--- src/rtl/bcd2hex.sv ---
// Sequential BCD-to-binary converter (reverse double dabble) with start/valid
// handshake, output range saturation and illegal-digit detection.
module bcd2hex #(
  parameter int input_size_in_nybbles = 6,
  parameter int output_width          = 16
) (
  input  logic                               clock,
  input  logic                               reset,
  input  logic                               start,
  input  logic [4*input_size_in_nybbles-1:0] bcd_in,
  output logic                               busy,
  output logic                               valid,
  output logic [output_width-1:0]            hex_out,
  output logic                               overflow,
  output logic                               error,
  output logic [1:0]                         fsm_state
);

  localparam int D  = input_size_in_nybbles;
  localparam int N  = 4 * D;
  localparam int W  = output_width;
  localparam int CW = $clog2(N) + 1;

  typedef enum logic [1:0] {
    IDLE  = 2'd0,
    SHIFT = 2'd1,
    DONE  = 2'd2
  } state_t;

  state_t          state;
  logic [N-1:0]    scratch;
  logic [N-1:0]    acc;
  logic [CW-1:0]   cnt;
  logic            err_pending;

  logic [N-1:0]    shifted;
  logic [N-1:0]    corrected;
  logic            bad_digit;
  logic            high_nz;

  assign fsm_state = state;

  // A digit above 9 anywhere in the request short-circuits straight to DONE.
  always_comb begin
    bad_digit = 1'b0;
    for (int i = 0; i < D; i++) begin
      if (bcd_in[4*i +: 4] > 4'd9) bad_digit = 1'b1;
    end
  end

  // One reverse-dabble step: shift right, then pull every digit >= 8 back by 3.
  always_comb begin
    shifted   = {1'b0, scratch[N-1:1]};
    corrected = shifted;
    for (int i = 0; i < D; i++) begin
      if (shifted[4*i +: 4] >= 4'd8) corrected[4*i +: 4] = shifted[4*i +: 4] - 4'd3;
    end
  end

  generate
    if (W < N) begin : g_range
      assign high_nz = |acc[N-1:W];
    end else begin : g_full
      assign high_nz = 1'b0;
    end
  endgenerate

  always_ff @(posedge clock) begin
    if (reset) begin
      state       <= IDLE;
      busy        <= 1'b0;
      valid       <= 1'b0;
      hex_out     <= '0;
      overflow    <= 1'b0;
      error       <= 1'b0;
      scratch     <= '0;
      acc         <= '0;
      cnt         <= '0;
      err_pending <= 1'b0;
    end else begin
      case (state)
        IDLE: begin
          valid <= 1'b0;
          busy  <= start;
          if (start) begin
            scratch     <= bcd_in;
            acc         <= '0;
            cnt         <= '0;
            err_pending <= bad_digit;
            state       <= bad_digit ? DONE : SHIFT;
          end
        end
        SHIFT: begin
          acc     <= {scratch[0], acc[N-1:1]};
          scratch <= corrected;
          cnt     <= cnt + 1'b1;
          if (cnt == CW'(N - 1)) state <= DONE;
        end
        DONE: begin
          valid <= 1'b1;
          if (err_pending) begin
            hex_out  <= '0;
            error    <= 1'b1;
            overflow <= 1'b0;
          end else if (high_nz) begin
            hex_out  <= '1;
            error    <= 1'b0;
            overflow <= 1'b1;
          end else begin
            hex_out  <= acc[W-1:0];
            error    <= 1'b0;
            overflow <= 1'b0;
          end
          // busy stays high through the valid cycle and drops in IDLE
          state <= IDLE;
        end
        default: begin
          state <= IDLE;
          busy  <= 1'b0;
          valid <= 1'b0;
        end
      endcase
    end
  end

endmodule

--- config.mk ---
export PLATFORM = ihp-sg13g2
export DESIGN_NAME = bcd2hex
export DESIGN_NICKNAME = d
export VERILOG_FILES = /design/src/rtl/bcd2hex.sv
export SDC_FILE = /design/constraint.sdc
export NUM_CORES = 1
export LEC_CHECK = 0
export ABC_AREA = 1
export BUFFER_PORTS_ARGS = -buffer_cell sg13g2_buf_2
export CAP_MARGIN = 20
export CORE_UTILIZATION = 40
export CTS_CLUSTER_DIAMETER = 100
export CTS_CLUSTER_SIZE = 7
export DETAILED_ROUTE_END_ITERATION = 16
export PLACE_DENSITY = 0.56
export SLEW_MARGIN = 40
export SYNTH_ARGS = -nofsm -noshare
export SYNTH_HDL_FRONTEND = slang
export SYNTH_SLANG_ARGS = --single-unit
--- constraint.sdc ---
create_clock -name clock -period 1.43 [get_ports clock]
set_clock_uncertainty 0.1 [all_clocks]
set_input_delay 0.429 -clock clock [delete_from_list [all_inputs] [get_ports clock]]
set_output_delay 0.429 -clock clock [all_outputs]
set_load 0.02 [all_outputs]
==> summary.txt, run 1 <==
Yosys
  – Mapped cell area: 0.00663 mm²
  – Synth warn: 1
  – Mean post-synth cell area: approximately 17 µm²
  – Cell variety after synth: 25
  – Register area share after synthesis: a little under three fifths
  – Yosys reg bits: slightly below 80
  – Syn Inst Count: between 300 and 400

GRT
  – All-Layer GR Usage: 6.88%
  – Vias in the first global route: between 3000 and 4000
  – First-pass GRT wire length: 20.7 mm
  – Grt ovf: 0
  – Pin count of the biggest net entering global routing: 17
  – Initial antenna violation count: 0

Worst hold path
  – HP Class: flop to flop

Drt
  – WL/cell: 22.9 µm
  – Initial drt markers: roughly 140
  – DRC viols: 0
  – Final WL: 12.8 mm
  – DR WL Metal3: between 5 and 6 mm
  – Metal2 WL: roughly 7.0 mm
  – Initial DRT Pass Iterations: 4
  – Metal4 Routed Length: 116 µm
  – Vias/cell: 5.55
  – Routed Antenna Nets: 0
  – Vias: roughly 3100

Timing
  – Setup TNS: 0 ns
  – Final period utilization: 93.0%
  – Fin Hold WS: approximately 0.18 ns
  – Crit path time final: between 1 and 1.5 ns
  – Final Hold Fails: 0
  – RSZ-0062 raised after global routing: no
  – Final setup fails: 0
  – Fin. max-slew vios: 0
  – Max-fanout violation count: 1
  – Max Fclk: between 700 and 800 MHz
  – Actual slew at the worst max-slew pin: 0.187 ns
  – Final worst slack: 0.101 ns
  – Slew headroom: around 93%

Placed design
  – Dpl hpwl: 10.1 mm
  – Dpl ws: about 0.13 ns
  – PortBufs: 48
  – Routability cong.: 0.481

Worst setup path
  – Critical path endpoint category: output pin
  – Crit-path cells: buf_1 > buf_2
  – Worst Path Max Fanout: 5
  – Worst Setup SP: fsm_state[0]$_SDFFE_PP0P_
  – Arr. time, crit path: ~0.8 ns
  – Critical Path Sink: fsm_state[0]
  – Req. time, crit path: around 0.90 ns
  – Worst R2R Setup Slack: ~0.23 ns
  – Slowest CP cell: dfrbpq_1
  – Startpoint type of the worst setup path: flop
  – Worst r2r path cells: 6
  – RR Startpoint: fsm_state[1]$_SDFFE_PP0P_
  – Crit path kind: flop to output pin
  – Reg-to-Reg End: scratch[22]$_SDFFE_PP0P_
  – Slowest stage delay, CP: 0.19 ns

Layout
  – Layout cell share with drive strength beyond 1: between 15 and 20%
  – # diodes: 0
  – FF+latch area: 0.00377 mm²
  – Area growth syn-to-layout: 24.7%
  – Multi-input gate area in the final layout: between 0.002 and 0.0025 mm²
  – Final core occ: 51.7%
  – Fin nets: 587
  – # fillers: about 940

Job
  – Total of max-cap violations: 0

Floorplan
  – Initial Utilization: approximately two fifths
  – DIE AREA: ~0.027 mm²
  – Top-Level Pins: about 50
  – Site row count: 33
  – Placeable Area: about 0.016 mm²
  – Die H: ~160 µm
  – Tap cells: 0
  – Die Wd: ~160 µm

Clock network
  – Worst-Skew Late Latency: around 0.33 ns
  – Max Root-Sink Buffers: 2
  – Clock transition at path regs: 0.03 ns
  – H-tree Lvls: 4
  – Setup bufs post-CTS: 0
  – Post-CTS Hold Fix Bufs: 0
  – CTS buffer count: 17
  – CTS tree: done
  – Resize count post-CTS: 0
  – # clock sinks: between 70 and 80
  – Clock root buffer: buf_4

Pwr
  – Combinational share of power: around 6.6%
  – Sw Share: about 17%
  – Clock Power Share: 29.7%
  – Int Power: about 4.0 mW
  – Switching power total: 0.785 mW
  – Leakage: 517 nW
  – Seq pwr share: a little under two thirds
  – IR drop worst, VDD: approximately 7.2 mV
  – P per Cell Area: about 580 mW/mm²

Outcome
  – Failing checks: fanout limit
  – Outcome: complete, but fails checks
## sequential cells by signal (all words and copies together), names as in the netlist
name         flops
valid            1
scratch         24
overflow         1
error            1
acc             24
fsm_state        2
err_pending      1
busy             1
hex_out         16
cnt              6
## metrics by stage
step | total power, mW | cell area (µm²) | std cells
floorplan | 3.23 | 7180 | 473
global placement | 3.36 | 7850 | 541
detailed placement | 3.37 | 7850 | 541
CTS | 4.79 | 8260 | 561
global route | 4.92 | 8260 | 561
finish | 4.75 | 8260 | 561
## synthesized netlist by cell type, drive strengths merged
| library cell | instances | area share, % |
|---|---|---|
| xor2 | 1 | 0.22 |
| inv | 23 | 2.0 |
| tiehi | 1 | 0.11 |
| nor2 | 59 | 6.7 |
| nand2b | 5 | 0.68 |
| nor2b | 12 | 1.7 |
| nor3 | 13 | 1.9 |
| dfrbpq | 77 | 57 |
| buf | 24 | 3.6 |
| a22oi | 44 | 7.2 |
| nand2 | 37 | 4.2 |
| xnor2 | 5 | 1.1 |
| nand3 | 3 | 0.41 |
| o21ai | 28 | 3.8 |
| a221oi | 5 | 1.1 |
| a21o | 2 | 0.38 |
| a21oi | 58 | 7.9 |
## power by group through the flow
stage	clock [mW]	combinational, mW	sequential (mW)
2_1_floorplan	0	0.184	3.05
3_3_place_gp	0	0.309	3.05
3_5_place_dp	0	0.311	3.06
4_1_cts	1.46	0.313	3.03
5_1_grt	1.53	0.354	3.03
6_report	1.41	0.314	3.03
## layer usage
| metal | up-vias | GRT usage [%] | part of all wire, % |
|---|---|---|---|
| Metal5 | - | 0 | 0 |
| Metal4 | 0 | 0 | 0.90 |
| Metal3 | 32 | 11.2 | 44 |
| Metal2 | 1400 | 17.0 | 55 |
| Metal1 | 1683 | - | - |
## worst max-delay path: cells and delay by family (launching register included)
kind                   cells  cell delay [ns]
buffers and inverters      2             0.29
flip-flops                 1             0.19
## cells in the final DEF (no fill, tap or decap), types with 4 or more instances in the layout
cell	netlist	routed
nor2_1	55	55
tiehi	1	77
a221oi_1	5	5
inv_2	4	4
nor2_2	4	4
a21oi_1	58	58
o21ai_1	28	28
nand2_1	34	34
dfrbpq_1	77	77
nor2b_1	11	11
buf_1	11	24
inv_1	19	22
nand2b_1	5	5
buf_8	2	24
xnor2_1	5	5
a22oi_1	44	44
buf_2	9	59
nor3_1	12	12
## final cells by class
| cell class | instances | share of cell area [%] |
|---|---|---|
| inverters | 23 | 1.60 |
| flip-flops and latches | 77 | 45.7 |
| clock buffers | 17 | 4.74 |
| clock inverters | 3 | 0.198 |
| tie cells | 77 | 6.76 |
| repair buffers | 92 | 11.0 |
| multi-input cells | 272 | 30.0 |
## worst min path at each step
stage,slack (ns),cells past startpoint,endpoint,startpoint
floorplan,0.16,2,cnt[2]$_SDFFE_PP0P_,cnt[2]$_SDFFE_PP0P_
global placement,0.18,2,cnt[2]$_SDFFE_PP0P_,cnt[2]$_SDFFE_PP0P_
detailed placement,0.18,2,cnt[2]$_SDFFE_PP0P_,cnt[2]$_SDFFE_PP0P_
CTS,0.19,2,cnt[2]$_SDFFE_PP0P_,cnt[2]$_SDFFE_PP0P_
global route,0.19,3,scratch[23]$_SDFFE_PP0P_,bcd_in[23]
finish,0.18,2,cnt[2]$_SDFFE_PP0P_,cnt[2]$_SDFFE_PP0P_
## logic make-up after synthesis
kind of cell	synth area share [%]
compound gates	20.5
simple gates	15.6
flops	56.9
buf+inv	5.59
xor+xnor	1.31
other cells	0.110
Note: power is estimated with default switching activity, not from simulation.
==> run 2, diff against run 1 <==
Settings changed: CORE_UTILIZATION 40 to 25, PLACE_DENSITY 0.56 to 0.37, SETUP_SLACK_MARGIN from default to 0.1.
==> summary.txt, run 2 (synthesis results as in run 1) <==
Outcome
  – Outcome: complete, but fails checks
  – Failing checks: fanout limit

Floorplan
  – DIE AREA: 0.0391 mm² (+46%)
  – Tap cells: 0 (unchanged)
  – Die H: 198 µm (+21%)
  – Placeable Area: 0.0258 mm² (+61%)
  – Die Wd: 198 µm (+21%)
  – Initial Utilization: 25.7% (-16 points)
  – Site row count: 42 (+27%)
  – Top-Level Pins: 49 (unchanged)

Worst setup path
  – Arr. time, crit path: 0.71 ns (-0.09 ns)
  – Critical path endpoint category: output pin
  – Startpoint type of the worst setup path: flop
  – Worst Path Max Fanout: 5 (unchanged)
  – Req. time, crit path: 0.90 ns (about the same)
  – Crit path kind: flop to output pin

Job
  – Total of max-cap violations: 0 (unchanged)

Timing
  – Fin. max-slew vios: 0 (unchanged)
  – RSZ-0062 raised after global routing: yes
  – Crit path time final: 1.24 ns (-0.0862 ns)
  – Final setup fails: 0 (unchanged)
  – Slew headroom: 92.3% (-0.18 points)
  – Actual slew at the worst max-slew pin: 0.192 ns (+0.00462 ns)
  – Final period utilization: 86.9% (-6.0 points)
  – Setup TNS: 0 ns (unchanged)
  – Final Hold Fails: 0 (unchanged)
  – Max Fclk: 805 MHz (+6.9%)
  – Final worst slack: 0.187 ns (+0.0862 ns)
  – Max-fanout violation count: 1 (unchanged)

Clock network
  – H-tree Lvls: 4 (unchanged)
  – CTS buffer count: 17 (unchanged)
  – Post-CTS Hold Fix Bufs: 0 (unchanged)
  – Max Root-Sink Buffers: 2 (unchanged)
  – Clock transition at path regs: 0.03 ns (about the same)
  – # clock sinks: 77 (unchanged)
  – CTS tree: done
  – Worst-Skew Late Latency: 0.29 ns (-0.04 ns)
  – Clock root buffer: buf_8

GRT
  – Initial antenna violation count: 0 (unchanged)
  – First-pass GRT wire length: 22.1 mm (+6.4%)
  – Grt ovf: 0 (unchanged)
  – Vias in the first global route: 3363 (+3.6%)
  – All-Layer GR Usage: 5.05% (-1.8 points)
  – Pin count of the biggest net entering global routing: 17 (unchanged)

Drt
  – Initial drt markers: 87 (-39%)
  – Vias/cell: 5.40 (-2.7%)
  – DRC viols: 0 (unchanged)
  – Metal2 WL: 7.47 mm (+6.2%)
  – Vias: 3074 (-1.3%)
  – Initial DRT Pass Iterations: 4 (unchanged)
  – Top routing layer used: Metal4
  – Routed Antenna Nets: 0 (unchanged)
  – WL/cell: 24.8 µm (+8.2%)
  – Final WL: 14.1 mm (+9.7%)
  – Metal4 Routed Length: 56 µm (-52%)
  – DR WL Metal3: 6.56 mm (+15%)

Pwr
  – P per Cell Area: 664 mW/mm² (+15%)
  – IR drop worst, VDD: 6.02 mV (-16%)
  – Leakage: 1110 nW (+110%)

Placed design
  – Dpl ws: 0.0528 ns (-0.0773 ns)
  – Dpl hpwl: 10.9 mm (+8.0%)
  – PortBufs: 48 (unchanged)
  – Routability cong.: 0.474 (-1.4%)

Layout
  – Most frequent cells in the layout: dfrbpq_1 (77), tiehi (77), a21oi_1 (58), nor2_1 (55), buf_2 (53)
  – Area growth syn-to-layout: 30.9%
  – Layout cell share with drive strength beyond 1: 16.3% (-1.1 points)
  – Top Registers: acc: 24 flops, scratch: 24 flops, hex_out: 16 flops
  – Fin nets: 595 (+1.4%)
  – # diodes: 0 (unchanged)

Worst hold path
  – HP Class: flop to flop
[run 2: report_power, final]
| group | internal [mW] | switching (mW) |
|---|---|---|
| combinational | 0.133 | 0.193 |
| sequential | 2.99 | 0.0374 |
| clock | 1.68 | 0.720 |
| total | 4.80 | 0.950 |
[run 2: cell type report]
class	instances	area (µm²)
clock buffer	17	749
tie	77	559
timing repair buffer	100	967
multi-input combinational	272	2480
clock inverter	3	16.3
inverter	23	132
fill	1687	17100
sequential	77	3770
[run 2: worst paths after layout]
kind	start	to	slack (ns)	depth (start not counted)
setup reg to reg	fsm_state[1]$_SDFFE_PP0P_	scratch[15]$_SDFFE_PP0P_	0.23	6
hold reg to reg	cnt[2]$_SDFFE_PP0P_	cnt[2]$_SDFFE_PP0P_	0.20	2
hold / removal	cnt[2]$_SDFFE_PP0P_	cnt[2]$_SDFFE_PP0P_	0.20	2
setup / recovery	fsm_state[0]$_SDFFE_PP0P_	fsm_state[0]	0.19	2
[run 2: repair_timing]
item | 4_1_cts | 5_1_grt
setup buffers | 0 | 5
resized for setup | 1 | 0
pin swaps | 1 | 2
endpoints found under the setup margin | 2 | 36
[run 2: layer usage]
metal | vias up | GRT usage, %
Metal2 | 1354 | 11.6
Metal4 | 0 | 0
Metal3 | 12 | 8.86
Metal5 | - | 0
Metal1 | 1708 | -
[run 2: stage by stage]
step | util, % | area, µm² | power (mW) | instances | hold WS, ns
2_1_floorplan | - | 7180 | 3.23 | 473 | 0.162
3_3_place_gp | 30.5 | 7850 | 3.38 | 544 | 0.186
3_5_place_dp | 30.5 | 7850 | 3.37 | 544 | 0.195
4_1_cts | 33.5 | 8620 | 5.81 | 564 | 0.204
5_1_grt | 33.7 | 8670 | 5.95 | 569 | 0.214
6_report | 33.7 | 8670 | 5.75 | 569 | 0.201
[run 2: critical path, stage by stage, from the launching register on]
cell and delay (ns):
dfrbpq_1 0.19, buf_2 0.12, buf_2 0.12
==> run 3, diff against run 2 <==
Settings changed: ABC_AREA 1 to default, CORE_ASPECT_RATIO from default to 0.75.
==> summary.txt, run 3 <==
Outcome
  – Outcome: complete, but fails checks
  – Failing checks: fanout limit

Worst setup path
  – Crit path kind: flop to output pin
  – Critical path endpoint category: output pin
  – Req. time, crit path: 0.90 ns (about the same)
  – Worst Path Max Fanout: 5 (unchanged)
  – Arr. time, crit path: 0.76 ns (+0.05 ns)
  – Startpoint type of the worst setup path: flop

Clock network
  – Max Root-Sink Buffers: 2 (unchanged)
  – H-tree Lvls: 4 (unchanged)
  – Clock root buffer: buf_8
  – Setup bufs post-CTS: 0 (unchanged)
  – Worst-Skew Late Latency: 0.30 ns (about the same)
  – Clock transition at path regs: 0.03 ns (about the same)
  – CTS buffer count: 17 (unchanged)
  – # clock sinks: 77 (unchanged)
  – CTS tree: done

Floorplan
  – Top-Level Pins: 49 (unchanged)
  – Placeable Area: 0.0279 mm² (+8.4%)
  – Initial Utilization: 25.5% (-0.27 points)
  – Tap cells: 0 (unchanged)
  – Die H: 181 µm (-8.5%)
  – Die Wd: 230 µm (+16%)
  – DIE AREA: 0.0416 mm² (+6.3%)
  – Site row count: 38 (-9.5%)

Timing
  – Max Fclk: 777 MHz (-3.4%)
  – Fin. max-slew vios: 0 (unchanged)
  – Slew headroom: 92.6% (+0.28 points)
  – Final Hold Fails: 0 (unchanged)
  – Setup TNS: 0 ns (unchanged)
  – Final period utilization: 90.0% (+3.1 points)
  – Crit path time final: 1.29 ns (+0.0441 ns)
  – Final setup fails: 0 (unchanged)
  – Max-fanout violation count: 1 (unchanged)
  – Actual slew at the worst max-slew pin: 0.185 ns (-0.00705 ns)
  – RSZ-0062 raised after global routing: yes

Layout
  – Area of all placed cells without fillers: 0.00898 mm² (+3.6%)
  – Area growth syn-to-layout: 26.4%
  – Top Registers: acc: 24 flops, scratch: 24 flops, hex_out: 16 flops
  – Most common cell after layout, fill and taps aside: tiehi
  – Fin nets: 629 (+5.7%)
  – # fillers: 1902 (+13%)
  – # diodes: 0 (unchanged)
  – Most frequent cells in the layout: tiehi (77), dfrbpq_1 (76), buf_2 (64), o21ai_1 (61), nor2_1 (61)
  – Layout cell share with drive strength beyond 1: 15.9% (-0.42 points)

Yosys
  – Synth area leaders: dfrbpq_1 (53%), o21ai_1 (7.8%), nor2_1 (6.2%)
  – Synth warn: 1 (unchanged)
  – Cell taking the most area after synthesis: dfrbpq_1
  – Mapped cell area: 0.00711 mm² (+7.3%)
  – Mean post-synth cell area: 16.4 µm² (-1.9%)
  – Yosys reg bits: 77 (unchanged)
  – Register area share after synthesis: 53.1% (-3.9 points)
  – Ys flop type: dfrbpq_1
  – Area fraction of the dominant cell type after synthesis: 53.1% (-3.9 points)
  – Most numerous cell in the Yosys netlist: dfrbpq_1
  – Cell variety after synth: 33 (+32%)
  – Syn Inst Count: 434 (+9.3%)
  – Commonest cells post-synth: dfrbpq_1 (77), nor2_1 (61), o21ai_1 (61), a21oi_1 (46), a22oi_1 (36)

Drt
  – Final WL: 15.0 mm (+6.6%)
  – Initial drt markers: 149 (+71%)
  – Vias: 3281 (+6.7%)
  – DRC viols: 0 (unchanged)
  – Vias/cell: 5.44 (+0.72%)
  – Routed Antenna Nets: 0 (unchanged)
  – Initial DRT Pass Iterations: 4 (unchanged)
  – WL/cell: 24.9 µm (+0.63%)

Placed design
  – Dpl hpwl: 11.7 mm (+7.6%)
  – Post-Place Cell Area: 0.00820 mm² (+4.5%)
  – Routability cong.: 0.444 (-6.5%)
  – PortBufs: 48 (unchanged)

GRT
  – GRT Metal4 Usage: 0% (unchanged)
  – Initial antenna violation count: 0 (unchanged)
  – All-Layer GR Usage: 5.08% (+0.030 points)
  – Metal2 capacity usage during global routing: 11.3% (-0.27 points)
  – Metal3 Track Usage GR: 9.16% (+0.30 points)
  – Grt ovf: 0 (unchanged)
  – Gr busiest metal: Metal2
  – Vias in the first global route: 3581 (+6.5%)
  – First-pass GRT wire length: 23.9 mm (+8.4%)
  – Pin count of the biggest net entering global routing: 17 (unchanged)

Worst hold path
  – HP Class: flop to flop

Pwr
  – Leakage: 1220 nW (+9.8%)
  – P per Cell Area: 658 mW/mm² (-0.90%)
  – IR drop worst, VDD: 8.21 mV (+36%)

Job
  – Total of max-cap violations: 0 (unchanged)
## run 3: cell types whose count changed after synthesis, sizes merged, moves of 4 or more
cell / delta
nand2: -12
a22oi: -8
o21ai: +33
nand2b: +4
a21oi: -12
mux2: +6
buf: +7
nor2b: -8
nand3: +6
nor2: +5
## run 3: path summary, 6_finish.rpt
| check | start | depth (start not counted) | slack [ns] | end |
|---|---|---|---|---|
| max | fsm_state[1]$_SDFFE_PP0P_ | 2 | 0.14 | fsm_state[1] |
| min | error$_SDFFE_PP0P_ | 2 | 0.20 | error$_SDFFE_PP0P_ |
| max reg2reg | fsm_state[0]$_SDFFE_PP0P_ | 6 | 0.19 | scratch[10]$_SDFFE_PP0P_ |
| min reg2reg | error$_SDFFE_PP0P_ | 2 | 0.20 | error$_SDFFE_PP0P_ |
## run 3: cells by family after synthesis
group	synth area share, %
simple gates	16.2
compound gates	19.9
buf+inv	7.07
mux	1.53
flops	53.1
other cells	0.102
xor+xnor	2.04
## run 3: metal layers
layer,part of all wire [%],vias up,routed length (µm)
Metal4,0.15,0,23
Metal1,-,1823,-
Metal5,0,-,0
Metal3,48,4,7280
Metal2,51,1454,7720
## run 3: critical path, cell delays in order (launching register included)
cell      delay [ns]
dfrbpq_2        0.22
buf_2           0.13
buf_2           0.12
## run 3: metrics by stage
stage                     hold slack, ns  total power [mW]  worst slack [ns]  utilization [%]  cells
after floorplan                    0.182              3.38             0.215                -    510
after global placement             0.194              3.53            0.0337             29.4    583
after detailed placement           0.198              3.53            0.0105             29.4    583
after CTS                          0.205              5.98             0.116             32.1    603
after global routing               0.182              6.13            0.0809             32.2    603
final                              0.203              5.91             0.143             32.2    603
## run 3: where the power goes
group          switching, mW  internal, mW  total (mW)
Sequential            0.0529          3.04        3.09
Clock                  0.730          1.68        2.41
Combinational          0.247         0.163       0.410
## run 3: area by class of cell
type                            instances  area, µm²  area share [%]
Clock buffer                           17        749            8.34
Clock inverter                          3       16.3           0.182
Inverter                               25        136            1.51
Multi-Input combinational cell        300       2830            31.5
Sequential cell                        77       3770            42.0
Tie cell                               77        559            6.22
Timing Repair Buffer                  104        920            10.2
## run 3: timing repair
item	in CTS	in global routing
hold buffers	0	0
gates resized for setup	2	5
endpoints found under the hold margin	0	0
endpoints found under the setup margin	1	37
